--- config.mk ---
export PLATFORM = ihp-sg13g2
export DESIGN_NAME = dmem_arbiter
export DESIGN_NICKNAME = d
export VERILOG_FILES = /design/src/rtl/dmem_arbiter.sv
export SDC_FILE = /design/constraint.sdc
export NUM_CORES = 1
export LEC_CHECK = 0
export ABC_AREA = 1
export BUFFER_PORTS_ARGS = -buffer_cell sg13g2_buf_2
export CAP_MARGIN = 20
export CORE_MARGIN = 24
export CORE_UTILIZATION = 42
export CTS_BUF_LIST = sg13g2_buf_8
export DETAILED_ROUTE_END_ITERATION = 6
export GPL_TIMING_DRIVEN = 0
export PLACE_DENSITY = 0.95
export SLEW_MARGIN = 20
export SYNTH_ARGS = -nofsm -noshare
export SYNTH_HDL_FRONTEND = slang
export SYNTH_SLANG_ARGS = --single-unit
--- constraint.sdc ---
create_clock -name clk -period 2.69 [get_ports clk]
set_input_delay 0.1345 -clock clk [delete_from_list [all_inputs] [get_ports clk]]
set_output_delay 0.1345 -clock clk [all_outputs]
set_load 0.02 [all_outputs]
--- src/rtl/dmem_arbiter.sv ---
// dmem_arbiter: shares the single-port data memory between load/store (p0) and debug (p1).
// Define DMEM_ARB_RR_EN for round-robin on contention; default is fixed priority to p0.
`timescale 1ns/1ps
module dmem_arbiter #(
  parameter int ADDR_W = 5,
  parameter int DATA_W = 32,
  parameter int CNT_W  = 16
) (
  input  logic              clk,
  input  logic              rst,
  input  logic              p0_req,
  input  logic              p0_we,
  input  logic [ADDR_W-1:0] p0_addr,
  input  logic [DATA_W-1:0] p0_wdata,
  input  logic              p1_req,
  input  logic              p1_we,
  input  logic [ADDR_W-1:0] p1_addr,
  input  logic [DATA_W-1:0] p1_wdata,
  output logic              p0_gnt,
  output logic              p1_gnt,
  output logic              p0_rvalid,
  output logic              p1_rvalid,
  output logic [DATA_W-1:0] p0_rdata,
  output logic [DATA_W-1:0] p1_rdata,
  output logic              mem_en,
  output logic              mem_we,
  output logic [ADDR_W-1:0] mem_addr,
  output logic [DATA_W-1:0] mem_wdata,
  input  logic [DATA_W-1:0] mem_rdata,
  output logic [CNT_W-1:0]  conflict_cnt
);

  logic             last_gnt_q, last_gnt_d;
  logic             owner_q, owner_d;
  logic             rd_pend_q, rd_pend_d;
  logic [CNT_W-1:0] cnt_q, cnt_d;
  logic             both;
  logic             pick1;

  // Pick a winner from the requests and the last grant only.
  always_comb begin
    both = p0_req & p1_req;
`ifdef DMEM_ARB_RR_EN
    pick1 = both ? ~last_gnt_q : p1_req;
`else
    pick1 = p1_req & ~p0_req;
`endif
    p0_gnt = ~rst & p0_req & ~pick1;
    p1_gnt = ~rst & p1_req & pick1;
  end

  // Steer the granted port onto the memory bus; idle bus is all zero.
  always_comb begin
    mem_en    = p0_gnt | p1_gnt;
    mem_we    = 1'b0;
    mem_addr  = '0;
    mem_wdata = '0;
    unique case (1'b1)
      p0_gnt: begin
        mem_we    = p0_we;
        mem_addr  = p0_addr;
        mem_wdata = p0_wdata;
      end
      p1_gnt: begin
        mem_we    = p1_we;
        mem_addr  = p1_addr;
        mem_wdata = p1_wdata;
      end
      default: ;
    endcase
  end

  // Next state for read tracking, last grant and the contention counter.
  always_comb begin
    rd_pend_d  = mem_en & ~mem_we;
    owner_d    = mem_en ? p1_gnt : owner_q;
    last_gnt_d = mem_en ? p1_gnt : last_gnt_q;
    cnt_d      = cnt_q;
    if (both && (cnt_q != {CNT_W{1'b1}}))
      cnt_d = cnt_q + {{(CNT_W-1){1'b0}}, 1'b1};
  end

  // State registers; reset leaves port 0 preferred next.
  always_ff @(posedge clk) begin
    if (rst) begin
      rd_pend_q  <= 1'b0;
      owner_q    <= 1'b0;
      last_gnt_q <= 1'b1;
      cnt_q      <= '0;
    end else begin
      rd_pend_q  <= rd_pend_d;
      owner_q    <= owner_d;
      last_gnt_q <= last_gnt_d;
      cnt_q      <= cnt_d;
    end
  end

  // A read in flight when reset arrives is dropped, so rst masks rvalid.
  assign p0_rvalid    = rd_pend_q & ~owner_q & ~rst;
  assign p1_rvalid    = rd_pend_q & owner_q & ~rst;
  assign p0_rdata     = p0_rvalid ? mem_rdata : '0;
  assign p1_rdata     = p1_rvalid ? mem_rdata : '0;
  assign conflict_cnt = cnt_q;

endmodule

### After elaboration in Yosys (flattened, before gate mapping)

Cells that the tools add are included.

| storage, ports and cells | value |
|---|---|
| word-level logic and storage cells | 28 |
| bits in read-only memories | 0 |
| RAM bits | 0 |
| register bits | 18 |
| memories kept | 0 |
| latch bits | 0 |
| input port bits | 112 |

| cells by class | value |
|---|---|
| reductions and logical operators | 1 |
| multiplexer cells | 5 |
| $mul | 0 |
| magnitude comparators | 0 |
| $add $sub $neg | 1 |
| equality and inequality tests | 1 |
| shift-type cells | 0 |
| div/mod/pow operators | 0 |
| bitwise gates (word level) | 17 |

Operators by type and width:

| operator | count |
|---|---|
| 2-to-1 mux 32 bit | 2 |
| one-hot mux 32 bit (2 select lines) | 1 |
| adder 16 x 1 -> 16 bit, second input constant | 1 |
| != test 16 bit, second input constant | 1 |
| AND 1 bit | 11 |
| one-hot mux 5 bit (2 select lines) | 1 |
| NOT 1 bit | 5 |
| one-hot mux 1 bit (2 select lines) | 1 |
| logical AND 1 bit | 1 |
| bitwise OR 1 bit | 1 |

### Longest topological paths before layout

Gate-level depths: netlist (run 1).

| logic depth | value |
|---|---|
| depth in word-level cells | 7 |
| gate-level depth with buffers | 12 |

### Worst setup path after synthesis (run 1)

OpenSTA, ideal clock, no wires.

| path | value |
|---|---|
| path type | reg2reg |
| start | register cnt_q[1] (netlist: conflict_cnt[1]) |
| end | register cnt_q[4] (netlist: conflict_cnt[4]) |
| period minus slack after synthesis | 1.605 ns |
| data arrival time | 1.487 ns |
| data required time | 2.572 ns |
| path buffers | 2 |
| path slack | 1.085 ns |
| stages on the path, launching flop included | 13 |
| cell sequence | dfrbpq_1 nand2_2 nor3_2 nand4_1 nor3_2 nand3_1 nor3_2 nand3_1 buf_4 buf_8 nand3_1 nand2_2 nor2_2 |

| on the way | value |
|---|---|
| longest elaborated chain between the ends | 2 |

RTL lines:

| item | line | source |
|---|---|---|
| from (decl) | 36 | `logic [CNT_W-1:0] cnt_q, cnt_d;` |
| from (signal assigned) | 94 | `cnt_q <= cnt_d;` |
| parallel branches: the longest is 2 deep, another holds adder 16 x 1 -> 16 bit | - |  |

Parallel ways; which one is timed is not known.
A chain may end at the register's enable or synchronous reset.

### Worst setup path after layout (run 1)

| path | value |
|---|---|
| start | register cnt_q[3] (netlist: conflict_cnt[3]) |
| end | register cnt_q[9] (netlist: conflict_cnt[9]) |

The elaborated chain is that of the path after synthesis.

==> flow_summary_export.csv, run 1 <==
group,metric,value,unit
outcome,status,"completed",
worst_setup_path,timing.critical_path.arrival,2.09,ns
clock_network,clk-insertion-delay-late,0.14,ns
floorplan,rows,23,
worst_hold_path,holdCritPathClass,"input port to flip-flop",
finish,antenna-diode-count,0,
synthesis,post-synth-top-count-cell,"inv_1",
placement,routabilityCongestion,0.649,
route,total_length_of_routed_metal3_wires,7580,microns
worst_setup_path,cpPeakStageDelay,0.29,ns
route,post_drt_wl_per_cell,25.1,microns
finish,drive_above_1_share,0.403,
placement,detailed_place_hpwl,14300,microns
clock_network,numCtsBuffers,5,
floorplan,coreArea,0.00789,sq mm
pwr,power.density_cell_area,137,mW/mm^2
global_routing,antenna_found_initial,0,
clock_network,tritoncts_clock_tree,"built",
global_routing,track_usage,0.107,
clock_network,clk_pin_slew,0.03,ns
worst_setup_path,crit_chain,"inv_1, nor3_2, nand4_1, nor3_2, nand3_1, nor3_2, nand3_1, buf_4, buf_8, buf_1, nand3_1, nand2_2, nor2_2",
synthesis,synthFlopType,"dfrbpq_1",
floorplan,dieWidth,139,microns
floorplan,io_pins,235,
synthesis,netlist_top_cells_count,"90 x inv_1, 79 x nor2_1, 61 x nand2_1, 41 x o21ai_1, 18 x dfrbpq_1",
sta,worstMarginPinSlew,0.295,ns
sta,final_max_slew_viol_count,0,
worst_setup_path,crit_type,"flip-flop to flip-flop",
route,routed_via_density,4.76,
synthesis,synth.cell_area,0.00349,sq mm
clock_network,cts_htree_levels,2,
clock_network,postCtsSetupBuffers,0,
placement,io_buffer_count,234,
global_routing,grt_start_max_net_pins,9,
route,finalWirelength,16000,microns
synthesis,ys.warnings.count,1,
worst_setup_path,worst_setup_path_start_kind,"flip-flop",
sta,fin_setup_tns,0,ns
pwr,worst_case_vdd_ir_drop,0.00376,V
finish,design.final.nets,748,
finish,signed_area_change_from_the_synthesized_netlist_to_the_final_layout,71.5,%
global_routing,global_route_total_overflow,0,
worst_setup_path,maximum_net_fanout_on_the_critical_path,8,
route,route.metal4.wl,382,microns
clock_network,cts_sinks,18,
route,routedLengthmetal2,8020,microns
floorplan,taps,0,
global_routing,grt_pass1_wl,22300,microns
sta,timing.hold.ws,0.193,ns
route,initialDrtViolationCount,321,
clock_network,clock-root-buffer,"buf_8",
finish,layout.filler_cells,387,
sta,timing.final.setup_violations,0,
sta,fin_crit_sh,0.768,
sta,drv_fanout,0,
synthesis,register_area_share_after_synthesis,0.252,
synthesis,synth.top_cells.by_area,"dfrbpq_1 25%, nor2_1 16%, inv_1 14%, nand2_1 13%, o21ai_1 11%",
floorplan,floorplan.die_area,0.0194,sq mm
global_routing,grt_pass1_vias,2893,
route,drtAntennaViolNets,0,
synthesis,synthDominantAreaCellType,"dfrbpq_1",
synthesis,synth_instances,361,
worst_setup_path,end_kind,"flip-flop",
synthesis,netlist.area_leader.share,0.252,
route,dr_total_vias,3028,
synthesis,synthesis.area_per_instance,9.68,sq um
route,detail_route.first_pass.iterations,4,
route,route.detailed.drc,0,
sta,finClkSkew,0.00481,ns
pwr,power.static_leakage,164,nW
floorplan,die_height,139,microns
sta,period_minus_slack,2.07,ns
sta,timing.fmax,0.484,GHz
synthesis,synth.distinct_cells,23,
clock_network,number_of_hold_buffers_added_after_cts,0,
worst_setup_path,crit_path_max_delay_cell_type,"nand4_1",
flow_run,max-cap-violations,0,
clock_network,post_cts_resize_count,0,
clock_network,maximum_count_of_clock_buffers_along_a_single_path,2,
synthesis,synth_seq_cells,18,
sta,hold_viol,0,
floorplan,initial_core_utilization,0.443,
sta,slew_headroom,0.882,
worst_setup_path,crit_path_required_time,2.71,ns
sta,rsz_0062_raised_after_global_routing,"no",
-- power by group --
group          internal, mW  switching, mW
clock network         0.139         0.0800
logic                0.0979          0.129
registers             0.372        0.00435
total                 0.609          0.213
-- cells by family after synthesis --
| logic type | Yosys count | share of synthesized area |
|---|---|---|
| DFF | 18 | 0.252 |
| other | 1 | 0.00208 |
| and+or+nand+nor | 173 | 0.386 |
| AOI/OAI and AO/OA | 53 | 0.142 |
| xor gates and xnor gates | 7 | 0.0291 |
| buffers and inverters | 109 | 0.188 |
-- sequential cells by signal, summed over array words and instances, names as in the netlist --
name          cells
owner_q           1
rd_pend_q         1
conflict_cnt     16
-- stage by stage --
| stage | std cells | setup WS, ns | power, mW | instance area, sq um | utilization |
|---|---|---|---|---|---|
| global route | 636 | 0.381 | 0.856 | 5990 | 0.760 |
| global placement | 612 | 0.960 | 0.591 | 5740 | 0.728 |
| floorplan | 378 | 1.08 | 0.480 | 3620 | - |
| finish | 636 | 0.623 | 0.822 | 5990 | 0.760 |
| detailed placement | 629 | 0.673 | 0.604 | 5860 | 0.743 |
| CTS | 636 | 0.637 | 0.824 | 5990 | 0.760 |
-- path summary, 6_finish.rpt --
kind	start	to	slack, ns	depth (start not counted)
setup / recovery	conflict_cnt[3]$_SDFFE_PP0P_	conflict_cnt[9]$_SDFFE_PP0P_	0.62	13
hold / removal	rst	conflict_cnt[15]$_SDFFE_PP0P_	0.19	2
setup reg to reg	conflict_cnt[3]$_SDFFE_PP0P_	conflict_cnt[9]$_SDFFE_PP0P_	0.62	13
hold reg to reg	conflict_cnt[5]$_SDFFE_PP0P_	conflict_cnt[5]$_SDFFE_PP0P_	0.31	2
-- final cells by class --
cell class              count  area [sq um]  share of cell area
repair buffers            251          2250               0.375
clock inverters             2          10.9             0.00182
inverters                  91           497              0.0830
plain buffers              18           158              0.0263
tie cells                  18           131              0.0218
flip-flops and latches     18           882               0.147
clock buffers               5           118              0.0197
multi-input cells         233          1950               0.325
-- critical path: cells and delay by family, from the launching register on --
family        cells  cell delay, ns
buf+inv           4            0.45
simple gates      9            1.28
flops             1            0.22
-- metal layers --
| metal | up-vias | track usage | part of all wire |
|---|---|---|---|
| Metal3 | 87 | 0.176 | 0.47 |
| Metal2 | 1341 | 0.262 | 0.50 |
| Metal4 | 0 | 0.000475 | 0.024 |
| Metal1 | 1600 | - | - |
| Metal5 | - | 0 | 0 |
-- layout by cell type, fill, tap and decap left out --
cell type  netlist  layout
buf_2            2     236
inv_1           90      92
nor2_1          79      79
nand2_1         61      61
o21ai_1         41      41
buf_1           14      31
dfrbpq_1        18      18
tiehi            1      18
nand3_1         12      12
a21oi_1          9       9
xnor2_1          7       7
buf_8            1       6
nor2b_1          5       5
nand2_2          4       4
nand2b_1         4       4
nor3_2           3       3
a21oi_2          3       3
nor2_2           2       2
inv_2            1       1
nand4_1          1       1
buf_4            1       1
nor3_1           1       1
and2_1           1       1
(Power assumes the default switching activity.)
==> run 2: changes to the inputs <==
Settings changed: CORE_UTILIZATION 42 to 39.
Clock period 2.69 ns to 2.01 ns, I/O delays scaled along.
==> flow_summary_export.csv, run 2 (synthesis gave the netlist of run 1 again) <==
group,metric,value,unit
global_routing,track_usage,0.100,
worst_setup_path,crit_type,"flip-flop to flip-flop",
placement,dp.cells,629,
route,route.detailed.drc,0,
clock_network,clk-insertion-delay-late,0.14,ns
finish,drive_above_1_share,0.402,
sta,final_max_slew_viol_count,0,
clock_network,post_cts_resize_count,0,
floorplan,floorplan.die_area,0.0203,sq mm
sta,period_minus_slack,1.83,ns
sta,timing.final.setup_violations,0,
global_routing,grt_pass1_vias,2923,
clock_network,clk_pin_slew,0.03,ns
floorplan,io_pins,235,
sta,finClkSkew,0.00238,ns
floorplan,rows,24,
flow_run,max-cap-violations,0,
worst_setup_path,worst_path_dominant_cell_family,"simple AND/OR/NAND/NOR gates",
worst_setup_path,crit_path_required_time,2.03,ns
route,dr_total_vias,3047,
sta,hold_viol,0,
placement,placement.cell_area,0.00586,sq mm
floorplan,taps,0,
worst_setup_path,timing.critical_path.arrival,1.86,ns
worst_setup_path,maximum_net_fanout_on_the_critical_path,8,
worst_hold_path,holdCritPathClass,"input port to flip-flop",
pwr,power.static_leakage,200,nW
clock_network,numCtsBuffers,5,
sta,worstMarginPinSlew,0.209,ns
floorplan,die_height,143,microns
pwr,worst_case_vdd_ir_drop,0.00232,V
finish,final-instance-count-excl-fill,640,
floorplan,coreArea,0.00858,sq mm
sta,rsz_0062_raised_after_global_routing,"no",
finish,layout_commonest_cell,"buf_2",
worst_setup_path,worst_setup_path_start_kind,"flip-flop",
global_routing,global_route_total_overflow,0,
route,post_drt_wl_per_cell,24.5,microns
sta,slew_headroom,0.917,
outcome,status,"completed",
clock_network,maximum_count_of_clock_buffers_along_a_single_path,2,
clock_network,number_of_hold_buffers_added_after_cts,0,
global_routing,antenna_found_initial,0,
finish,design_area,0.00602,sq mm
route,finalWirelength,15700,microns
worst_setup_path,cpPeakStageDelay,0.20,ns
pwr,finalPower,1.09,mW
sta,timing.hold.ws,0.152,ns
worst_setup_path,crit_chain,"inv_1, nor3_2, nand4_1, buf_2, nor3_2, nand3_1, nor3_2, nand3_1, buf_4, buf_8, buf_1, nand3_1, nand2_2, nor2_2",
route,drtAntennaViolNets,0,
sta,drv_fanout,0,
finish,design.final.nets,752,
sta,fin_crit_sh,0.912,
worst_setup_path,cp.buffers_inverters,5,
finish,signed_area_change_from_the_synthesized_netlist_to_the_final_layout,72.4,%
clock_network,tritoncts_clock_tree,"built",
finish,antenna-diode-count,0,
clock_network,clock-root-buffer,"buf_8",
route,initialDrtViolationCount,229,
floorplan,initial_core_utilization,0.407,
clock_network,cts_htree_levels,2,
pwr,power.density_cell_area,181,mW/mm^2
route,detail_route.first_pass.iterations,4,
clock_network,cts_sinks,18,
global_routing,grt_start_max_net_pins,9,
global_routing,grt_pass1_wl,21800,microns
placement,routabilityCongestion,0.621,
finish,most_frequent_cells_in_the_layout,"237 x buf_2, 92 x inv_1, 79 x nor2_1",
route,routed_via_density,4.76,
sta,timing.fmax,0.545,GHz
placement,io_buffer_count,234,
worst_setup_path,crit_path_max_delay_cell_type,"dfrbpq_1",
placement,detailed_place_hpwl,14200,microns
floorplan,dieWidth,143,microns
finish,largest_register_ff_count,16,
worst_setup_path,end_kind,"flip-flop",
-- run 2: timing repair --
action	CTS	global route
pin swaps	1	2
setup buffers	1	3
setup endpoints to repair	3	7
-- run 2: stage by stage --
stage | util | setup WS [ns] | setup TNS (ns)
final | 0.702 | 0.177 | 0
after global routing | 0.702 | 0.0120 | 0
after CTS | 0.699 | 0.105 | 0
after detailed placement | 0.683 | -0.0122 | -0.0264
after global placement | 0.669 | 0.279 | 0
after floorplan | - | 0.405 | 0
-- run 2: metal layers --
metal	up-vias	global-route usage	wire, microns
Metal3	100	0.166	7600
Metal5	-	0	0
Metal1	1605	-	-
Metal2	1342	0.242	7490
Metal4	0	0.000462	608
-- run 2: cell type report --
cell class	count	area, sq um
fillers	467	2560
tie cells	18	131
inverters	91	497
multi-input cells	233	1950
flip-flops and latches	18	882
repair buffers	255	2280
clock buffers	5	118
clock inverters	2	10.9
plain buffers	18	158
-- run 2: path summary, 6_finish.rpt --
| check | slack [ns] | cells past startpoint | end | start |
|---|---|---|---|---|
| setup reg to reg | 0.18 | 14 | conflict_cnt[9]$_SDFFE_PP0P_ | conflict_cnt[3]$_SDFFE_PP0P_ |
| hold / removal | 0.15 | 2 | conflict_cnt[15]$_SDFFE_PP0P_ | rst |
| hold reg to reg | 0.30 | 2 | conflict_cnt[1]$_SDFFE_PP0P_ | conflict_cnt[1]$_SDFFE_PP0P_ |
| setup / recovery | 0.18 | 14 | conflict_cnt[9]$_SDFFE_PP0P_ | conflict_cnt[3]$_SDFFE_PP0P_ |
-- run 2: power breakdown --
part	internal, mW	switching (mW)
sequential	0.498	0.00533
combinational	0.131	0.170
clock	0.186	0.101
-- run 2: worst register-to-register path, delay by kind of cell (launching register included) --
kind | cells | stage delay, ns
flip-flops | 1 | 0.20
buffers and inverters | 5 | 0.53
AND/OR/NAND/NOR | 9 | 0.99
==> run 3: changes to the inputs <==
Settings changed: ABC_AREA 1 to not set, CORE_ASPECT_RATIO set to 0.9, CORE_UTILIZATION 39 to 37, GPL_TIMING_DRIVEN 0 to not set.
==> flow_summary_export.csv, run 3 <==
group,metric,value,unit
worst_hold_path,timing.hold.worst.start,"p0_req",
clock_network,tritoncts_clock_tree,"built",
clock_network,clock-root-buffer,"buf_8",
synthesis,register_area_share_after_synthesis,0.281,
clock_network,clk_pin_slew,0.03,ns
synthesis,ys.warnings.count,1,
outcome,status,"completed",
sta,final_max_slew_viol_count,0,
clock_network,number_of_hold_buffers_added_after_cts,0,
clock_network,post_cts_resize_count,0,
pwr,power.static_leakage,195,nW
finish,layout_commonest_cell,"buf_2",
floorplan,floorplan.die_area,0.0196,sq mm
global_routing,grt_pass1_vias,2704,
synthesis,synthFlopType,"dfrbpq_1",
finish,most_frequent_cells_in_the_layout,"234 x buf_2, 66 x and2_1, 51 x inv_1",
sta,finClkSkew,0.00232,ns
sta,period_minus_slack,1.41,ns
finish,largest_register_ff_count,16,
worst_setup_path,worst_setup_path_startpoint,"rst",
clock_network,numCtsBuffers,5,
route,route.detailed.drc,0,
worst_hold_path,hold_depth,2,
placement,detailed_place_hpwl,14000,microns
global_routing,track_usage,0.104,
clock_network,maximum_count_of_clock_buffers_along_a_single_path,2,
route,route.metal4.wl,713,microns
worst_setup_path,rrSetupSlack,0.65,ns
worst_hold_path,holdCritPathClass,"input port to flip-flop",
pwr,finalPower,1.04,mW
route,dr_total_vias,2872,
sta,rsz_0062_raised_after_global_routing,"no",
global_routing,grt_start_max_net_pins,9,
worst_setup_path,end_kind,"output pin",
route,total_length_of_routed_metal3_wires,6890,microns
synthesis,synth_instances,269,
sta,timing.hold.ws,0.150,ns
pwr,worst_case_vdd_ir_drop,0.00314,V
finish,antenna-diode-count,0,
placement,routabilityCongestion,0.686,
route,post_drt_wl_per_cell,29.2,microns
finish,drive_above_1_share,0.454,
global_routing,global_route_total_overflow,0,
floorplan,initial_core_utilization,0.389,
worst_setup_path,crit_path_required_time,1.91,ns
global_routing,antenna_found_initial,0,
floorplan,dieWidth,145,microns
floorplan,io_pins,235,
worst_setup_path,maximum_net_fanout_on_the_critical_path,8,
sta,slew_headroom,0.845,
route,finalWirelength,15500,microns
worst_setup_path,crit_type,"input port to output pin",
worst_setup_path,worst_setup_path_start_kind,"input port",
global_routing,grt_pass1_wl,21900,microns
route,drtAntennaViolNets,0,
clock_network,clk-insertion-delay-late,0.14,ns
worst_setup_path,r2r_end,"conflict_cnt[0]$_SDFFE_PP0P_",
floorplan,rows,22,
synthesis,synthesis.area_per_instance,11.7,sq um
synthesis,synth.top_cells.by_area,"dfrbpq_1 28%, and2_1 19%, a22oi_1 13%, inv_1 8.5%, buf_1 4.2%",
synthesis,synth.distinct_cells,25,
clock_network,cts_sinks,18,
finish,final-instance-count-excl-fill,533,
synthesis,post-synth-top-count-cell,"and2_1",
sta,timing.final.setup_violations,0,
clock_network,postCtsSetupBuffers,0,
worst_setup_path,timing.critical_path.arrival,1.31,ns
sta,drv_fanout,0,
sta,hold_viol,0,
synthesis,synthDominantAreaCellType,"dfrbpq_1",
route,initialDrtViolationCount,195,
pwr,power.density_cell_area,187,mW/mm^2
placement,placement.cell_area,0.00543,sq mm
placement,dp.cells,526,
worst_setup_path,r2r.worst_path.cells,4,
route,routed_via_density,5.39,
sta,timing.fmax,0.707,GHz
worst_hold_path,worst_hold_path.endpoint,"owner_q$_SDFFE_PP0P_",
placement,io_buffer_count,234,
route,detail_route.first_pass.iterations,4,
finish,signed_area_change_from_the_synthesized_netlist_to_the_final_layout,77.1,%
clock_network,cts_htree_levels,2,
synthesis,netlist_top_cells_count,"66 x and2_1, 49 x inv_1, 38 x a22oi_1, 18 x buf_1, 18 x dfrbpq_1",
sta,fin_crit_sh,0.704,
synthesis,synth.cell_area,0.00314,sq mm
worst_setup_path,worst_r2r_src,"conflict_cnt[3]$_SDFFE_PP0P_",
sta,fin_setup_tns,0,ns
flow_run,max-cap-violations,0,
floorplan,taps,0,
floorplan,coreArea,0.00806,sq mm
synthesis,synth_seq_cells,18,
finish,design_area,0.00555,sq mm
floorplan,die_height,135,microns
sta,worstMarginPinSlew,0.390,ns
synthesis,netlist.area_leader.share,0.281,
route,routedLengthmetal2,7900,microns
finish,design.final.nets,645,
==> run 3: cell count changes after synthesis, sizes merged, moves of 38 or more <==
cell   delta
and2     +65
nand2    -60
inv      -42
a22oi    +38
o21ai    -39
nor2     -72
==> run 3: where the power goes <==
part	switching [mW]	internal, mW	total (mW)
sequential	0.00288	0.490	0.493
combinational	0.145	0.122	0.267
clock	0.0941	0.186	0.280
==> run 3: through the flow <==
step,utilization,setup slack [ns]
2_1_floorplan,-,0.797
3_3_place_gp,0.673,0.673
3_5_place_dp,0.673,0.630
4_1_cts,0.689,0.618
5_1_grt,0.689,0.509
6_report,0.689,0.595
==> run 3: worst max-delay path by stage <==
stage | cells after the start | slack [ns] | end
floorplan | 4 | 0.80 | conflict_cnt[2]$_SDFFE_PP0P_
global placement | 8 | 0.67 | mem_wdata[9]
detailed placement | 7 | 0.63 | p0_rdata[28]
CTS | 5 | 0.62 | p0_rdata[28]
global route | 8 | 0.51 | mem_addr[3]
finish | 8 | 0.60 | mem_wdata[9]
==> run 3: cell families after synthesis <==
family	after synthesis	share of synthesized area
and+or+nand+nor	123	0.369
buffers and inverters	67	0.127
AOI/OAI and AO/OA	54	0.186
DFF	18	0.281
muxes	6	0.0347
other	1	0.00232
==> run 3: per-layer routing <==
layer | GRT usage | up-vias | share of wire
Metal5 | 0 | - | 0.0021
Metal1 | - | 1420 | -
Metal3 | 0.161 | 121 | 0.44
Metal2 | 0.270 | 1329 | 0.51
Metal4 | 0 | 2 | 0.046
==> run 3: area by class of cell <==
| class | instances | area [sq um] |
|---|---|---|
| Tie cell | 18 | 131 |
| Clock buffer | 5 | 118 |
| Inverter | 49 | 267 |
| Sequential cell | 18 | 882 |
| Multi-Input combinational cell | 183 | 1850 |
| Fill cell | 431 | 2510 |
| Timing Repair Buffer | 258 | 2300 |
| Clock inverter | 2 | 10.9 |
==> run 3: worst max-delay path: stages <==
cell and delay [ns]:
buf_2 0.06, buf_1 0.13, nor3_1 0.34, buf_1 0.23
buf_1 0.18, a22oi_1 0.10, inv_1 0.05, buf_2 0.10
